==> config.mk <==
export PLATFORM = ihp-sg13g2
export DESIGN_NAME = pic_priority_isr_flat
export DESIGN_NICKNAME = d
export VERILOG_FILES = /design/src/rtl/pic_priority_isr_if.sv /design/src/rtl/pic_priority_isr.sv /design/src/flat_wrapper.sv
export SDC_FILE = /design/constraint.sdc
export NUM_CORES = 1
export LEC_CHECK = 0
export ABC_AREA = 1
export BUFFER_PORTS_ARGS = -buffer_cell sg13g2_buf_2
export CAP_MARGIN = 40
export CORE_MARGIN = 17
export CORE_UTILIZATION = 47
export DETAILED_ROUTE_END_ITERATION = 8
export GPL_TIMING_DRIVEN = 1
export PLACE_DENSITY = 0.76
export SYNTH_ARGS = -nofsm -noshare
export SYNTH_HDL_FRONTEND = slang
export SYNTH_SLANG_ARGS = --single-unit
==> constraint.sdc <==
create_clock -name clk -period 3.1 [get_ports clk]
set_input_delay 0 -clock clk [delete_from_list [all_inputs] [get_ports clk]]
set_output_delay 0 -clock clk [all_outputs]
set_load 0.03 [all_outputs]
==> src/rtl/pic_priority_isr_if.sv <==
// pic_priority_isr_if
// Bundles every non-clock signal between the 8259A priority/in-service
// stage and its environment (request register, command decoder, CPU bus).
//
// Signals (direction as seen by the slave = the priority stage):
//   irr_status[7:0]          in   pending requests from the request register
//   imr[7:0]                 in   interrupt mask, 1 masks that IR
//   inta_n                   in   CPU acknowledge, active low
//   vector_base[4:0]         in   vector bits T7..T3
//   aeoi                     in   auto-EOI mode
//   rotate_mode              in   automatic rotation on EOI
//   eoi_cmd                  in   one-cycle EOI command strobe
//   eoi_specific             in   1 = specific EOI, 0 = non-specific
//   eoi_level[2:0]           in   target level for specific EOI
//   int_out                  out  interrupt request to CPU
//   inta_count[1:0]          out  acknowledge pulse count (0/1/2)
//   current_service_int[2:0] out  level being acknowledged
//   isr[7:0]                 out  in-service register
//   data_out[7:0]            out  vector byte
//   data_oe                  out  data_out valid / bus drive enable
interface pic_priority_isr_if;
    logic [7:0] irr_status;
    logic [7:0] imr;
    logic       inta_n;
    logic [4:0] vector_base;
    logic       aeoi;
    logic       rotate_mode;
    logic       eoi_cmd;
    logic       eoi_specific;
    logic [2:0] eoi_level;
    logic       int_out;
    logic [1:0] inta_count;
    logic [2:0] current_service_int;
    logic [7:0] isr;
    logic [7:0] data_out;
    logic       data_oe;

    modport slave (
        input  irr_status, imr, inta_n, vector_base, aeoi, rotate_mode,
               eoi_cmd, eoi_specific, eoi_level,
        output int_out, inta_count, current_service_int, isr, data_out, data_oe
    );

    modport master (
        output irr_status, imr, inta_n, vector_base, aeoi, rotate_mode,
               eoi_cmd, eoi_specific, eoi_level,
        input  int_out, inta_count, current_service_int, isr, data_out, data_oe
    );
endinterface

==> src/rtl/pic_priority_isr.sv <==
// pic_priority_isr
// Priority resolver and in-service register of an 8259A-style interrupt
// controller. Masks pending requests, picks the winner under fixed or
// rotating priority, applies the fully nested rule against the ISR, raises
// INT, runs the two-pulse INTA sequence, drives the vector byte, and handles
// EOI / auto-EOI with optional priority rotation.
//
// Ports:
//   clk   in  system clock
//   rst   in  synchronous active-high reset
//   bus   pic_priority_isr_if.slave (request/mask/ack/EOI inputs, INT,
//         inta_count, current_service_int, isr, vector outputs)
//
// Parameter:
//   RESET_LOWEST  IR level holding lowest priority after reset
//                 (7 means IR0 is highest).
module pic_priority_isr #(
    parameter logic [2:0] RESET_LOWEST = 3'd7
) (
    input  logic                  clk,
    input  logic                  rst,
    pic_priority_isr_if.slave     bus
);

    typedef enum logic [1:0] {
        IDLE = 2'd0,
        ACK1 = 2'd1,
        ACK2 = 2'd2
    } state_t;

    state_t     state_q, state_d;
    logic       int_out_q, int_out_d;
    logic [1:0] inta_count_q, inta_count_d;
    logic [2:0] csi_q, csi_d;
    logic [7:0] isr_q, isr_d;
    logic [7:0] data_out_q, data_out_d;
    logic       data_oe_q, data_oe_d;
    logic [2:0] lowest_pri_q, lowest_pri_d;
    logic       inta_prev_q, inta_prev_d;
    logic       spurious_q, spurious_d;

    logic       fall;
    logic       rise;
    logic [7:0] cand;
    logic       win_valid;
    logic [2:0] win_lvl;
    logic       top_valid;
    logic [2:0] top_lvl;
    logic       eligible;
    logic [2:0] eoi_lvl;
    logic       eoi_hit;

    // Rotate the request vector so the highest-priority level lands in bit 0,
    // then take the lowest set bit and rotate the index back.
    // Returns {found, level}.
    function automatic logic [3:0] pick_highest(input logic [7:0] req,
                                                input logic [2:0] lowest);
        logic [2:0]  shift;
        logic [15:0] dbl;
        logic [3:0]  result;
        shift  = lowest + 3'd1;
        dbl    = {req, req} >> shift;
        result = 4'b0;
        for (int i = 7; i >= 0; i--) begin
            if (dbl[i]) begin
                result = {1'b1, shift + 3'(i)};
            end
        end
        return result;
    endfunction

    // Priority rank of a level: 0 is highest, 7 is lowest.
    function automatic logic [2:0] rank_of(input logic [2:0] lvl,
                                           input logic [2:0] lowest);
        return lvl - lowest - 3'd1;
    endfunction

    always_ff @(posedge clk) begin
        if (rst) begin
            state_q      <= IDLE;
            int_out_q    <= 1'b0;
            inta_count_q <= 2'd0;
            csi_q        <= 3'd0;
            isr_q        <= 8'd0;
            data_out_q   <= 8'd0;
            data_oe_q    <= 1'b0;
            lowest_pri_q <= RESET_LOWEST;
            inta_prev_q  <= 1'b1;
            spurious_q   <= 1'b0;
        end else begin
            state_q      <= state_d;
            int_out_q    <= int_out_d;
            inta_count_q <= inta_count_d;
            csi_q        <= csi_d;
            isr_q        <= isr_d;
            data_out_q   <= data_out_d;
            data_oe_q    <= data_oe_d;
            lowest_pri_q <= lowest_pri_d;
            inta_prev_q  <= inta_prev_d;
            spurious_q   <= spurious_d;
        end
    end

    always_comb begin
        state_d      = state_q;
        int_out_d    = 1'b0;
        inta_count_d = inta_count_q;
        csi_d        = csi_q;
        isr_d        = isr_q;
        data_out_d   = data_out_q;
        data_oe_d    = data_oe_q;
        lowest_pri_d = lowest_pri_q;
        inta_prev_d  = bus.inta_n;
        spurious_d   = spurious_q;

        fall = inta_prev_q & ~bus.inta_n;
        rise = ~inta_prev_q & bus.inta_n;

        cand = bus.irr_status & ~bus.imr;
        {win_valid, win_lvl} = pick_highest(cand, lowest_pri_q);
        {top_valid, top_lvl} = pick_highest(isr_q, lowest_pri_q);

        // Fully nested: the winner must strictly outrank every in-service level.
        eligible = win_valid &&
                   (!top_valid ||
                    (rank_of(win_lvl, lowest_pri_q) < rank_of(top_lvl, lowest_pri_q)));

        // EOI is applied before any ISR set below, so a set of the same bit wins.
        // With an empty ISR top_lvl is 0 and isr_q[0] is 0, so no hit.
        eoi_lvl = bus.eoi_specific ? bus.eoi_level : top_lvl;
        eoi_hit = bus.eoi_cmd && isr_q[eoi_lvl];
        if (eoi_hit) begin
            isr_d[eoi_lvl] = 1'b0;
            if (bus.rotate_mode) begin
                lowest_pri_d = eoi_lvl;
            end
        end

        case (state_q)
            IDLE: begin
                int_out_d = eligible && !fall;
                if (fall) begin
                    inta_count_d = 2'd1;
                    state_d      = ACK1;
                    // A request withdrawn since INT was raised is answered
                    // like a spurious acknowledge (IR7 vector, no ISR set).
                    if (int_out_q && win_valid) begin
                        csi_d          = win_lvl;
                        isr_d[win_lvl] = 1'b1;
                        spurious_d     = 1'b0;
                    end else begin
                        csi_d      = 3'd7;
                        spurious_d = 1'b1;
                    end
                end
            end
            ACK1: begin
                if (fall) begin
                    inta_count_d = 2'd2;
                    data_out_d   = {bus.vector_base, csi_q};
                    data_oe_d    = 1'b1;
                    state_d      = ACK2;
                end
            end
            ACK2: begin
                if (rise) begin
                    data_oe_d    = 1'b0;
                    inta_count_d = 2'd0;
                    spurious_d   = 1'b0;
                    state_d      = IDLE;
                    // Auto-EOI rotation overrides a same-cycle EOI rotation.
                    if (bus.aeoi && !spurious_q) begin
                        isr_d[csi_q] = 1'b0;
                        if (bus.rotate_mode) begin
                            lowest_pri_d = csi_q;
                        end
                    end
                end
            end
            default: begin
                state_d = IDLE;
            end
        endcase
    end

    assign bus.int_out             = int_out_q;
    assign bus.inta_count          = inta_count_q;
    assign bus.current_service_int = csi_q;
    assign bus.isr                 = isr_q;
    assign bus.data_out            = data_out_q;
    assign bus.data_oe             = data_oe_q;

endmodule

==> src/flat_wrapper.sv <==
// flat-port wrapper written by rule: the top's interface ports become plain ports
module pic_priority_isr_flat 
#(
    parameter logic [2:0] RESET_LOWEST = 3'd7
)
  (clk, rst, bus_irr_status, bus_imr, bus_inta_n, bus_vector_base, bus_aeoi, bus_rotate_mode, bus_eoi_cmd, bus_eoi_specific, bus_eoi_level, bus_int_out, bus_inta_count, bus_current_service_int, bus_isr, bus_data_out, bus_data_oe);
  pic_priority_isr_if bus_i ();
  input  logic clk;
  input  logic rst;
  input wire logic [$bits(bus_i.irr_status)-1:0] bus_irr_status;
  input wire logic [$bits(bus_i.imr)-1:0] bus_imr;
  input wire logic [$bits(bus_i.inta_n)-1:0] bus_inta_n;
  input wire logic [$bits(bus_i.vector_base)-1:0] bus_vector_base;
  input wire logic [$bits(bus_i.aeoi)-1:0] bus_aeoi;
  input wire logic [$bits(bus_i.rotate_mode)-1:0] bus_rotate_mode;
  input wire logic [$bits(bus_i.eoi_cmd)-1:0] bus_eoi_cmd;
  input wire logic [$bits(bus_i.eoi_specific)-1:0] bus_eoi_specific;
  input wire logic [$bits(bus_i.eoi_level)-1:0] bus_eoi_level;
  output wire logic [$bits(bus_i.int_out)-1:0] bus_int_out;
  output wire logic [$bits(bus_i.inta_count)-1:0] bus_inta_count;
  output wire logic [$bits(bus_i.current_service_int)-1:0] bus_current_service_int;
  output wire logic [$bits(bus_i.isr)-1:0] bus_isr;
  output wire logic [$bits(bus_i.data_out)-1:0] bus_data_out;
  output wire logic [$bits(bus_i.data_oe)-1:0] bus_data_oe;
  assign bus_i.irr_status = bus_irr_status;
  assign bus_i.imr = bus_imr;
  assign bus_i.inta_n = bus_inta_n;
  assign bus_i.vector_base = bus_vector_base;
  assign bus_i.aeoi = bus_aeoi;
  assign bus_i.rotate_mode = bus_rotate_mode;
  assign bus_i.eoi_cmd = bus_eoi_cmd;
  assign bus_i.eoi_specific = bus_eoi_specific;
  assign bus_i.eoi_level = bus_eoi_level;
  assign bus_int_out = bus_i.int_out;
  assign bus_inta_count = bus_i.inta_count;
  assign bus_current_service_int = bus_i.current_service_int;
  assign bus_isr = bus_i.isr;
  assign bus_data_out = bus_i.data_out;
  assign bus_data_oe = bus_i.data_oe;
  pic_priority_isr #(.RESET_LOWEST(RESET_LOWEST)) u_core (.clk(clk), .rst(rst), .bus(bus_i));
endmodule
==> summary.md, run 1 <==
| Metric | Value |
|---|---|
| Max Slew Vio Count | 0 |
| Critical path arrival | 2.78 ns |
| Antenna cells | 0 |
| Metal2 Track Usage GR | 0.211 |
| Area Growth Syn to Fin | 12.1% |
| Core ar. | 0.0123 mm^2 |
| DIE HEIGHT | 147 um |
| Power per standard cell area | 146 mW/mm^2 |
| Non-filler cells, final | 644 |
| Hold Crit Class | primary input to register |
| First-pass GRT wire length | 20800 um |
| Drt first pass iters | 4 |
| Util after Layout | 0.544 |
| Worst setup EP type | register |
| Metal3 Usage GRT | 0.125 |
| Layout cell share with drive strength beyond 1 | 0.165 |
| Vias | 3638 |
| Hpwl dp | 10600 um |
| Sum Neg Setup Slack | 0 ns |
| Antenna Nets Post-Route | 0 |
| Post-Route WL | 12700 um |
| Metal4 wire len | 493 um |
| Routed length on Metal3 | 5320 um |
| Status | finished, final reports clean |
| Vias in the first global route | 3495 |
| H-tree depth | 3 |
| Port bufs | 53 |
| Fin nets | 675 |
| Avg Synthesized Cell Area | 10.9 um^2 |
| Crit Path Category | register to register |
| Die area | 0.0215 mm^2 |
| Most common cell after layout, fill and taps aside | nand2_1 |
| Cell Area, Synth | 0.00595 mm^2 |
| Clock sink count | 30 |
| FF+latch count, synth | 30 |
| Resized cells post-CTS | 0 |
| Worst setup SP type | register |
| Peak Freq | 372 MHz |
| Cells after Synth | 545 |
| Max VDD drop | 2640 uV |
| Fin area | 0.00667 mm^2 |
| Required @ worst endpoint | 3.19 ns |
| Clock Skew | 0.00570 ns |
| Placed insts | 627 |
| Grt ovf | 0 |
| Area post-placement | 0.00643 mm^2 |
| Final RePlAce weighted congestion | 0.496 |
| Drt drc | 0 |
| Tmin final | 2.69 ns |
| Crit Path Max Fanout | 8 |
| I/O pin total | 54 |
| Cts-stage hold buffer count | 6 |
| Initial antenna violation count | 0 |
| CTS buffer count | 9 |
| Relative slew slack | 0.863 |
| Maxcap violations | 0 |
| Initial DRC count | 396 |
| Most frequent cells in the layout | nand2_1, inv_1, a21oi_1 |
| Clock Path Buffers | 2 |
| Routed vias/inst | 5.65 |
| Avg WL per Cell | 19.7 um |
| Largest net degree at the start of global routing | 9 |
| Metal4 usage | 0 |
| Initial Util | 0.485 |
| RSZ-0062 raised after global routing | no |
| Least-Margin Pin Slew | 0.343 ns |
| Fin. Hold Viols | 0 |
| Post-CTS Setup Bufs | 0 |
| Post-synthesis sequential area ratio | 0.247 |
| Max-fanout violation count | 0 |
| GRT Util Overall | 0.0815 |
| Die width | 147 um |
| Worst-Skew Late Latency | 0.22 ns |
| Yosys cell types | 32 |
| Top Usage Layer GRT | Metal2 |
| Core Rows | 29 |
| Wl on Metal2 | 6860 um |
| # setup viols final | 0 |
| CTS tree | done |
| N_taps | 0 |
| Clock slew at reported path FFs | 0.04 ns |
| Root Buffer | buf_4 |
| Final period utilization | 0.868 |
| Count of warnings emitted by yosys | 1 |
| Leak | 371 nW |
==> worst max-delay path, stage by stage, from the launching register on <==
cell and delay [ns]:
dfrbpq_1 0.27, buf_1 0.19, buf_1 0.18, nand2_1 0.07, nand2_1 0.06, inv_1 0.04, nand2_1 0.06, nand2_2 0.06
o21ai_1 0.22, and2_1 0.17, nor2_2 0.04, nand2_2 0.03, nand2_2 0.05, nand3_1 0.05, nand2_2 0.17, buf_1 0.14
o21ai_1 0.10, nand3_1 0.10, nand2_1 0.05, nor2_1 0.04, nor2b_2 0.13, nand2_2 0.12, o21ai_1 0.13, a21oi_1 0.08
==> per-layer routing <==
layer | vias to the layer above | share of wire
Metal1 | 1924 | -
Metal2 | 1615 | 0.54
Metal3 | 93 | 0.42
Metal4 | 6 | 0.039
Metal5 | - | 0.0036
==> area by class of cell <==
type                            instances  area [um^2]
Clock buffer                            9          131
Timing Repair Buffer                   84          760
Multi-Input combinational cell        429         3730
Sequential cell                        30         1470
Fill cell                             766         5590
Clock inverter                          2         10.9
Inverter                               60          350
Tie cell                               30          218
==> registers in the layout (all words and copies together) (netlist names) <==
register,flops
u_core.bus.data_out,8
u_core.bus.isr,8
u_core.bus.current_service_int,3
u_core.lowest_pri_q,3
u_core.bus.inta_count,2
u_core.state_q,2
u_core.bus.data_oe,1
u_core.bus.int_out,1
u_core.inta_prev_q,1
u_core.spurious_q,1
==> report_power, final <==
group | internal (W) | total (W) | switching (W)
sequential | 0.000542 | 0.000554 | 0.0000113
clock | 0.000108 | 0.000199 | 0.0000913
combinational | 0.0000812 | 0.000221 | 0.000139
total | 0.000731 | 0.000974 | 0.000242
==> kinds of logic after synthesis <==
| family | synth area share |
|---|---|
| muxes | 0.00915 |
| and+or+nand+nor | 0.431 |
| AOI/OAI and AO/OA | 0.160 |
| DFF | 0.247 |
| other | 0.00122 |
| xor gates and xnor gates | 0.0268 |
| buffers and inverters | 0.124 |
==> through the flow <==
stage	hold WS, ns	worst slack (ns)	power, W
6_report	0.0673	0.409	0.000974
5_1_grt	0.0488	0.184	0.00102
4_1_cts	0.0474	0.442	0.000978
3_5_place_dp	0.197	0.471	0.000772
3_3_place_gp	0.196	0.514	0.000768
2_1_floorplan	0.105	1.06	0.000716
==> cells in the mapped netlist (all sizes together) <==
cell type	n	share of area
a21oi	58	0.090
a221oi	3	0.0073
and2	2	0.0030
buf	25	0.066
dfrbpq	30	0.25
inv	60	0.059
mux2	3	0.0091
nand2	191	0.25
nand2b	15	0.024
nand3	37	0.056
nand3b	2	0.0043
nand4	2	0.0037
nor2	50	0.063
nor2b	5	0.0082
nor3	6	0.010
nor4	3	0.0055
o21ai	41	0.063
tiehi	1	0.0012
xnor2	10	0.024
xor2	1	0.0024
==> path summary, 6_finish.rpt <==
kind	slack, ns	cells past startpoint	start	end
setup / recovery	0.41	23	u_core.lowest_pri_q[0]	u_core.bus.isr[3]
hold / removal	0.07	4	bus_rotate_mode	u_core.lowest_pri_q[1]
setup reg to reg	0.41	23	u_core.lowest_pri_q[0]	u_core.bus.isr[3]
hold reg to reg	0.29	2	u_core.bus.data_out[0]	u_core.bus.data_out[0]
Power figures use the tool's default switching activity.
==> run 2, diff against run 1 <==
==> constraint.sdc (replaced) <==
create_clock -name clk -period 3.18 [get_ports clk]
set_input_delay 0 -clock clk [delete_from_list [all_inputs] [get_ports clk]]
set_output_delay 0 -clock clk [all_outputs]
set_load 0.03 [all_outputs]
==> run 2 against run 1 <==
  * Largest cell class unchanged
  * Combinational power about the same
  * Flip-flop and latch count unchanged
  * Die area unchanged
  * First-iteration DRC count decreased by 35%
  * Highest routed layer unchanged
  * Clock power about the same
  * Register-to-register slack got worse by 0.05 ns
  * Total power decreased by 1.7%
==> summary.md, run 2 (synthesis gave the netlist of run 1 again) <==
| Metric | Value |
|---|---|
| Power per standard cell area | 143 mW/mm^2 |
| H-tree depth | 3 |
| Max-fanout violation count | 0 |
| Grt ovf | 0 |
| Clock Skew | 0.00710 ns |
| Fin. Hold Viols | 0 |
| Crit Path Max Fanout | 8 |
| Critical path arrival | 2.92 ns |
| Non-filler cells, final | 647 |
| Drt first pass iters | 5 |
| Area Growth Syn to Fin | 12.5% |
| Util after Layout | 0.546 |
| DIE HEIGHT | 147 um |
| Peak Freq | 354 MHz |
| Crit Path Category | register to register |
| CTS buffer count | 9 |
| Hpwl dp | 10900 um |
| Core Rows | 29 |
| Most frequent cells in the layout | nand2_1, inv_1, a21oi_1 |
| Required @ worst endpoint | 3.28 ns |
| Avg WL per Cell | 20.6 um |
| # fillers | 782 |
| Clock Path Buffers | 2 |
| Core ar. | 0.0123 mm^2 |
| Worst setup EP type | register |
| Largest net degree at the start of global routing | 9 |
| CTS tree | done |
| Area of the multi-input gates | 0.00373 mm^2 |
| Initial Util | 0.485 |
| Status | finished, final reports clean |
| Least-Margin Pin Slew | 0.368 ns |
| Sum Neg Setup Slack | 0 ns |
| Drt drc | 0 |
| Initial DRC count | 257 |
| Port bufs | 53 |
| Antenna cells | 0 |
| First-pass GRT wire length | 21000 um |
| Routed vias/inst | 5.82 |
| Worst setup SP type | register |
| Leak | 365 nW |
| Most common cell after layout, fill and taps aside | nand2_1 |
| RSZ-0062 raised after global routing | no |
| Max Slew Vio Count | 0 |
| Worst-Skew Late Latency | 0.22 ns |
| Post-Route WL | 13300 um |
| Die area | 0.0215 mm^2 |
| GRT Util Overall | 0.0830 |
| Maxcap violations | 0 |
| Sequential Area | 0.00147 mm^2 |
| Vias in the first global route | 3549 |
| Die width | 147 um |
| Clock sink count | 30 |
| Vias | 3768 |
| Root Buffer | buf_4 |
| Layout cell share with drive strength beyond 1 | 0.165 |
| Fin nets | 678 |
| Relative slew slack | 0.853 |
| Max VDD drop | 6490 uV |
| Initial antenna violation count | 0 |
| Hold slack final | 0.0688 ns |
| Antenna Nets Post-Route | 0 |
| N_taps | 0 |
| Hold Crit Class | primary input to register |
| Final RePlAce weighted congestion | 0.500 |
| Clock slew at reported path FFs | 0.04 ns |
| I/O pin total | 54 |
| Resized cells post-CTS | 0 |
| Tmin final | 2.83 ns |
| Pwr Total | 0.000957 W |
| Final period utilization | 0.888 |
| Placed insts | 627 |
| # setup viols final | 0 |
-- run 2: cell types whose count changed in the layout (fill, tap and decap cells not counted), sizes merged --
cell,delta
buf,+3
-- run 2: cell type report --
cell class / instances / share of cell area
multi-input cells: 429 / 0.557
flip-flops and latches: 30 / 0.220
repair buffers: 87 / 0.117
inverters: 60 / 0.0523
tie cells: 30 / 0.0325
clock buffers: 9 / 0.0195
clock inverters: 2 / 0.00163
-- run 2: stage by stage --
stage / setup WS (ns) / area [um^2]
after CTS: 0.333 / 6670
after detailed placement: 0.364 / 6430
after global placement: 0.482 / 6430
final: 0.355 / 6700
after floorplan: 1.14 / 6160
after global routing: 0.0529 / 6700
-- run 2: path summary, 6_finish.rpt --
check                          from                      to  slack, ns  depth (start not counted)
max          u_core.lowest_pri_q[1]       u_core.bus.isr[3]       0.35                         21
min                 bus_rotate_mode  u_core.lowest_pri_q[0]       0.07                          5
max reg2reg  u_core.lowest_pri_q[1]       u_core.bus.isr[3]       0.35                         21
min reg2reg  u_core.bus.data_out[3]  u_core.bus.data_out[3]       0.29                          2
-- run 2: critical path: stages, from the launching register on --
cell	delay [ns]
dfrbpq_1	0.23
buf_1	0.21
xor2_1	0.27
buf_1	0.19
nand2_1	0.13
nand2_2	0.06
o21ai_1	0.15
nor2_2	0.11
nand2_1	0.09
nand2_2	0.05
nand2_2	0.06
nand3_1	0.06
nand2_2	0.10
buf_1	0.19
o21ai_1	0.12
nand3_1	0.11
nand2_1	0.05
nor2_1	0.05
nor2b_2	0.13
nand2_2	0.12
o21ai_1	0.13
a21oi_1	0.09
-- run 2: report_power, final --
| part | internal [W] | switching, W | total, W |
|---|---|---|---|
| Sequential | 0.000529 | 0.0000109 | 0.000539 |
| Clock | 0.000105 | 0.0000933 | 0.000199 |
| Combinational | 0.0000795 | 0.000139 | 0.000219 |
-- run 2: repair_timing --
item,4_1_cts,5_1_grt
setup buffers,0,3
hold endpoints to repair,6,0
hold buffers,6,0
endpoints found under the setup margin,0,1
-- run 2: metal layers --
metal / vias to the layer above / global-route usage / routed length, um
Metal1: 1924 / - / -
Metal4: 4 / 0 / 706
Metal3: 159 / 0.127 / 5470
Metal2: 1681 / 0.216 / 7100
Metal5: - / 0 / 39
==> run 3, diff against run 2 <==
--- a/config.mk
+++ b/config.mk
@@ -8,11 +8,13 @@
 export ABC_AREA = 1
 export BUFFER_PORTS_ARGS = -buffer_cell sg13g2_buf_2
 export CAP_MARGIN = 40
+export CELL_PAD_IN_SITES_DETAIL_PLACEMENT = 1
+export CELL_PAD_IN_SITES_GLOBAL_PLACEMENT = 1
 export CORE_MARGIN = 17
 export CORE_UTILIZATION = 47
 export DETAILED_ROUTE_END_ITERATION = 8
 export GPL_TIMING_DRIVEN = 1
-export PLACE_DENSITY = 0.76
+export PLACE_DENSITY = 0.95
 export SYNTH_ARGS = -nofsm -noshare
 export SYNTH_HDL_FRONTEND = slang
 export SYNTH_SLANG_ARGS = --single-unit
==> run 3 against run 2 <==
  * Critical path depth up 5
  * Combinational power grew 4%
  * Total power is 1.5% higher
  * Sequential share of layout area down 0.095 points
  * Sequential power is essentially flat
==> summary.md, run 3 (synthesis gave the netlist of run 1 again) <==
| Metric | Value |
|---|---|
| I/O pin total | 54 |
| Antenna Nets Post-Route | 0 |
| Antenna cells | 0 |
| # fillers | 1022 |
| Clock slew at reported path FFs | 0.04 ns |
| Crit Path Max Fanout | 8 |
| Wl on Metal2 | 9060 um |
| Worst Min Path Start | bus_rotate_mode |
| RSZ-0062 raised after global routing | no |
| Initial DRC count | 250 |
| Int Power | 0.000714 W |
| Resized cells post-CTS | 0 |
| Worst setup SP type | register |
| Core Rows | 29 |
| Most common cell after layout, fill and taps aside | nand2_1 |
| Largest net degree at the start of global routing | 9 |
| # setup viols final | 0 |
| Clock Skew | 0.00752 ns |
| Max Slew Vio Count | 0 |
| Max-fanout violation count | 0 |
| Post-Route WL | 16000 um |
| Post-CTS Setup Bufs | 0 |
| Status | finished, final reports clean |
| Final RePlAce weighted congestion | 0.494 |
| Most frequent cells in the layout | nand2_1, inv_1, a21oi_1 |
| Drt drc | 0 |
| Hold depth | 5 |
| Routed vias/inst | 5.96 |
| Worst-Skew Late Latency | 0.23 ns |
| Vias | 3875 |
| Vias in the first global route | 3863 |
| Core ar. | 0.0123 mm^2 |
| Power per standard cell area | 144 mW/mm^2 |
| Sw Ratio | 0.265 |
| Peak Freq | 344 MHz |
| FF-to-FF path depth | 26 |
| Maxcap violations | 0 |
| Root Buffer | buf_4 |
| Metal4 wire len | 719 um |
| Crit Reg-Reg Startpoint | u_core.lowest_pri_q[0] |
| H-tree depth | 3 |
| Worst Hold Endpoint | u_core.lowest_pri_q[0] |
| Final period utilization | 0.913 |
| Avg WL per Cell | 24.6 um |
| Clock Path Buffers | 2 |
| DIE HEIGHT | 147 um |
| Final worst slack | 0.277 ns |
| Required @ worst endpoint | 3.28 ns |
| Clock sink count | 30 |
| Worst setup EP type | register |
| Drt first pass iters | 4 |
| Grt ovf | 0 |
| Hold Crit Class | primary input to register |
| Reg2reg end | u_core.lowest_pri_q[1] |
| Area of the multi-input gates | 0.00373 mm^2 |
| Routed length on Metal3 | 6160 um |
| Critical path arrival | 3.00 ns |
| Sequential Area | 0.00147 mm^2 |
| Least-Margin Pin Slew | 0.374 ns |
| First-pass GRT wire length | 25100 um |
| Initial Util | 0.485 |
| Sequential Power Share | 0.556 |
| CTS buffer count | 9 |
| Combinational power share | 0.234 |
| Sum Neg Setup Slack | 0 ns |
| Hpwl dp | 12800 um |
| Relative slew slack | 0.851 |
| Initial antenna violation count | 0 |
| Crit Path Category | register to register |
| Die area | 0.0215 mm^2 |
| Cts-stage hold buffer count | 7 |
| CTS tree | done |
| Die width | 147 um |
| Max VDD drop | 4380 uV |
| GRT Util Overall | 0.101 |
| Leak | 293 nW |
| Area Growth Syn to Fin | 13.0% |
| P_sw | 0.000257 W |
| N_taps | 0 |
| Setup slack at placement | 0.376 ns |
| Fin. Hold Viols | 0 |
| Clock share of power | 0.210 |
| Port bufs | 53 |
| Layout cell share with drive strength beyond 1 | 0.163 |
| Fin nets | 681 |
| Tmin final | 2.90 ns |
| Internal reg-to-reg setup slack | 0.28 ns |
-- run 3: changes by cell type in the layout (fill, tap and decap cells not counted), sizes merged --
| cell | previous run | this run |
|---|---|---|
| dlygate4sd3 | 6 | 7 |
| buf | 90 | 92 |
-- run 3: worst max-delay path by stage --
stage | startpoint | end | slack (ns) | depth (start not counted)
floorplan | u_core.lowest_pri_q[1] | u_core.lowest_pri_q[2] | 1.14 | 25
global placement | u_core.lowest_pri_q[0] | u_core.lowest_pri_q[2] | 0.53 | 24
detailed placement | u_core.lowest_pri_q[0] | u_core.lowest_pri_q[2] | 0.38 | 24
CTS | u_core.lowest_pri_q[0] | u_core.lowest_pri_q[1] | 0.35 | 26
global route | u_core.lowest_pri_q[0] | u_core.lowest_pri_q[2] | 0.02 | 24
finish | u_core.lowest_pri_q[0] | u_core.lowest_pri_q[1] | 0.28 | 26
-- run 3: cell type report --
| type | instances | area share |
|---|---|---|
| multi-input combinational | 429 | 0.555 |
| sequential | 30 | 0.219 |
| timing repair buffer | 90 | 0.121 |
| inverter | 60 | 0.0521 |
| tie | 30 | 0.0324 |
| clock buffer | 9 | 0.0194 |
| clock inverter | 2 | 0.00162 |
-- run 3: worst max-delay path: stages (launching register included) --
cell and delay (ns):
dfrbpq_1 0.21, buf_1 0.16, inv_4 0.06, buf_1 0.14, buf_1 0.16, nand2_1 0.07
nand2_1 0.06, inv_1 0.05, nand2_1 0.06, nand2_2 0.07, o21ai_1 0.23, and2_1 0.18
nor3_2 0.05, nand2_2 0.05, nand3_1 0.10, nand2_2 0.06, buf_1 0.24, nand2_1 0.10
o21ai_1 0.06, nand3_1 0.10, nand2_1 0.05, nor2_1 0.05, nor2b_2 0.14, nand2_2 0.11
nor3_1 0.11, nor2_1 0.06, o21ai_1 0.05
-- run 3: through the flow --
step | total power (W) | hold slack [ns] | area [um^2] | util | cells
5_1_grt | 0.00101 | 0.0948 | 6720 | 0.548 | 650
4_1_cts | 0.000966 | 0.0863 | 6720 | 0.548 | 650
6_report | 0.000971 | 0.0970 | 6720 | 0.548 | 650
3_3_place_gp | 0.000750 | 0.160 | 6470 | 0.528 | 632
3_5_place_dp | 0.000761 | 0.164 | 6470 | 0.528 | 632
2_1_floorplan | 0.000698 | 0.105 | 6160 | - | 574
-- run 3: layer usage --
layer,vias up,GRT usage,part of all wire
Metal5,-,0,0.0021
Metal4,2,0.00129,0.045
Metal3,134,0.142,0.39
Metal2,1804,0.279,0.57
Metal1,1935,-,-
-- run 3: power by group through the flow --
stage	registers, W	logic [W]	clock network [W]
finish	0.000540	0.000227	0.000204
global route	0.000542	0.000250	0.000219
CTS	0.000540	0.000222	0.000204
detailed placement	0.000545	0.000215	0
global placement	0.000545	0.000205	0
floorplan	0.000555	0.000143	0
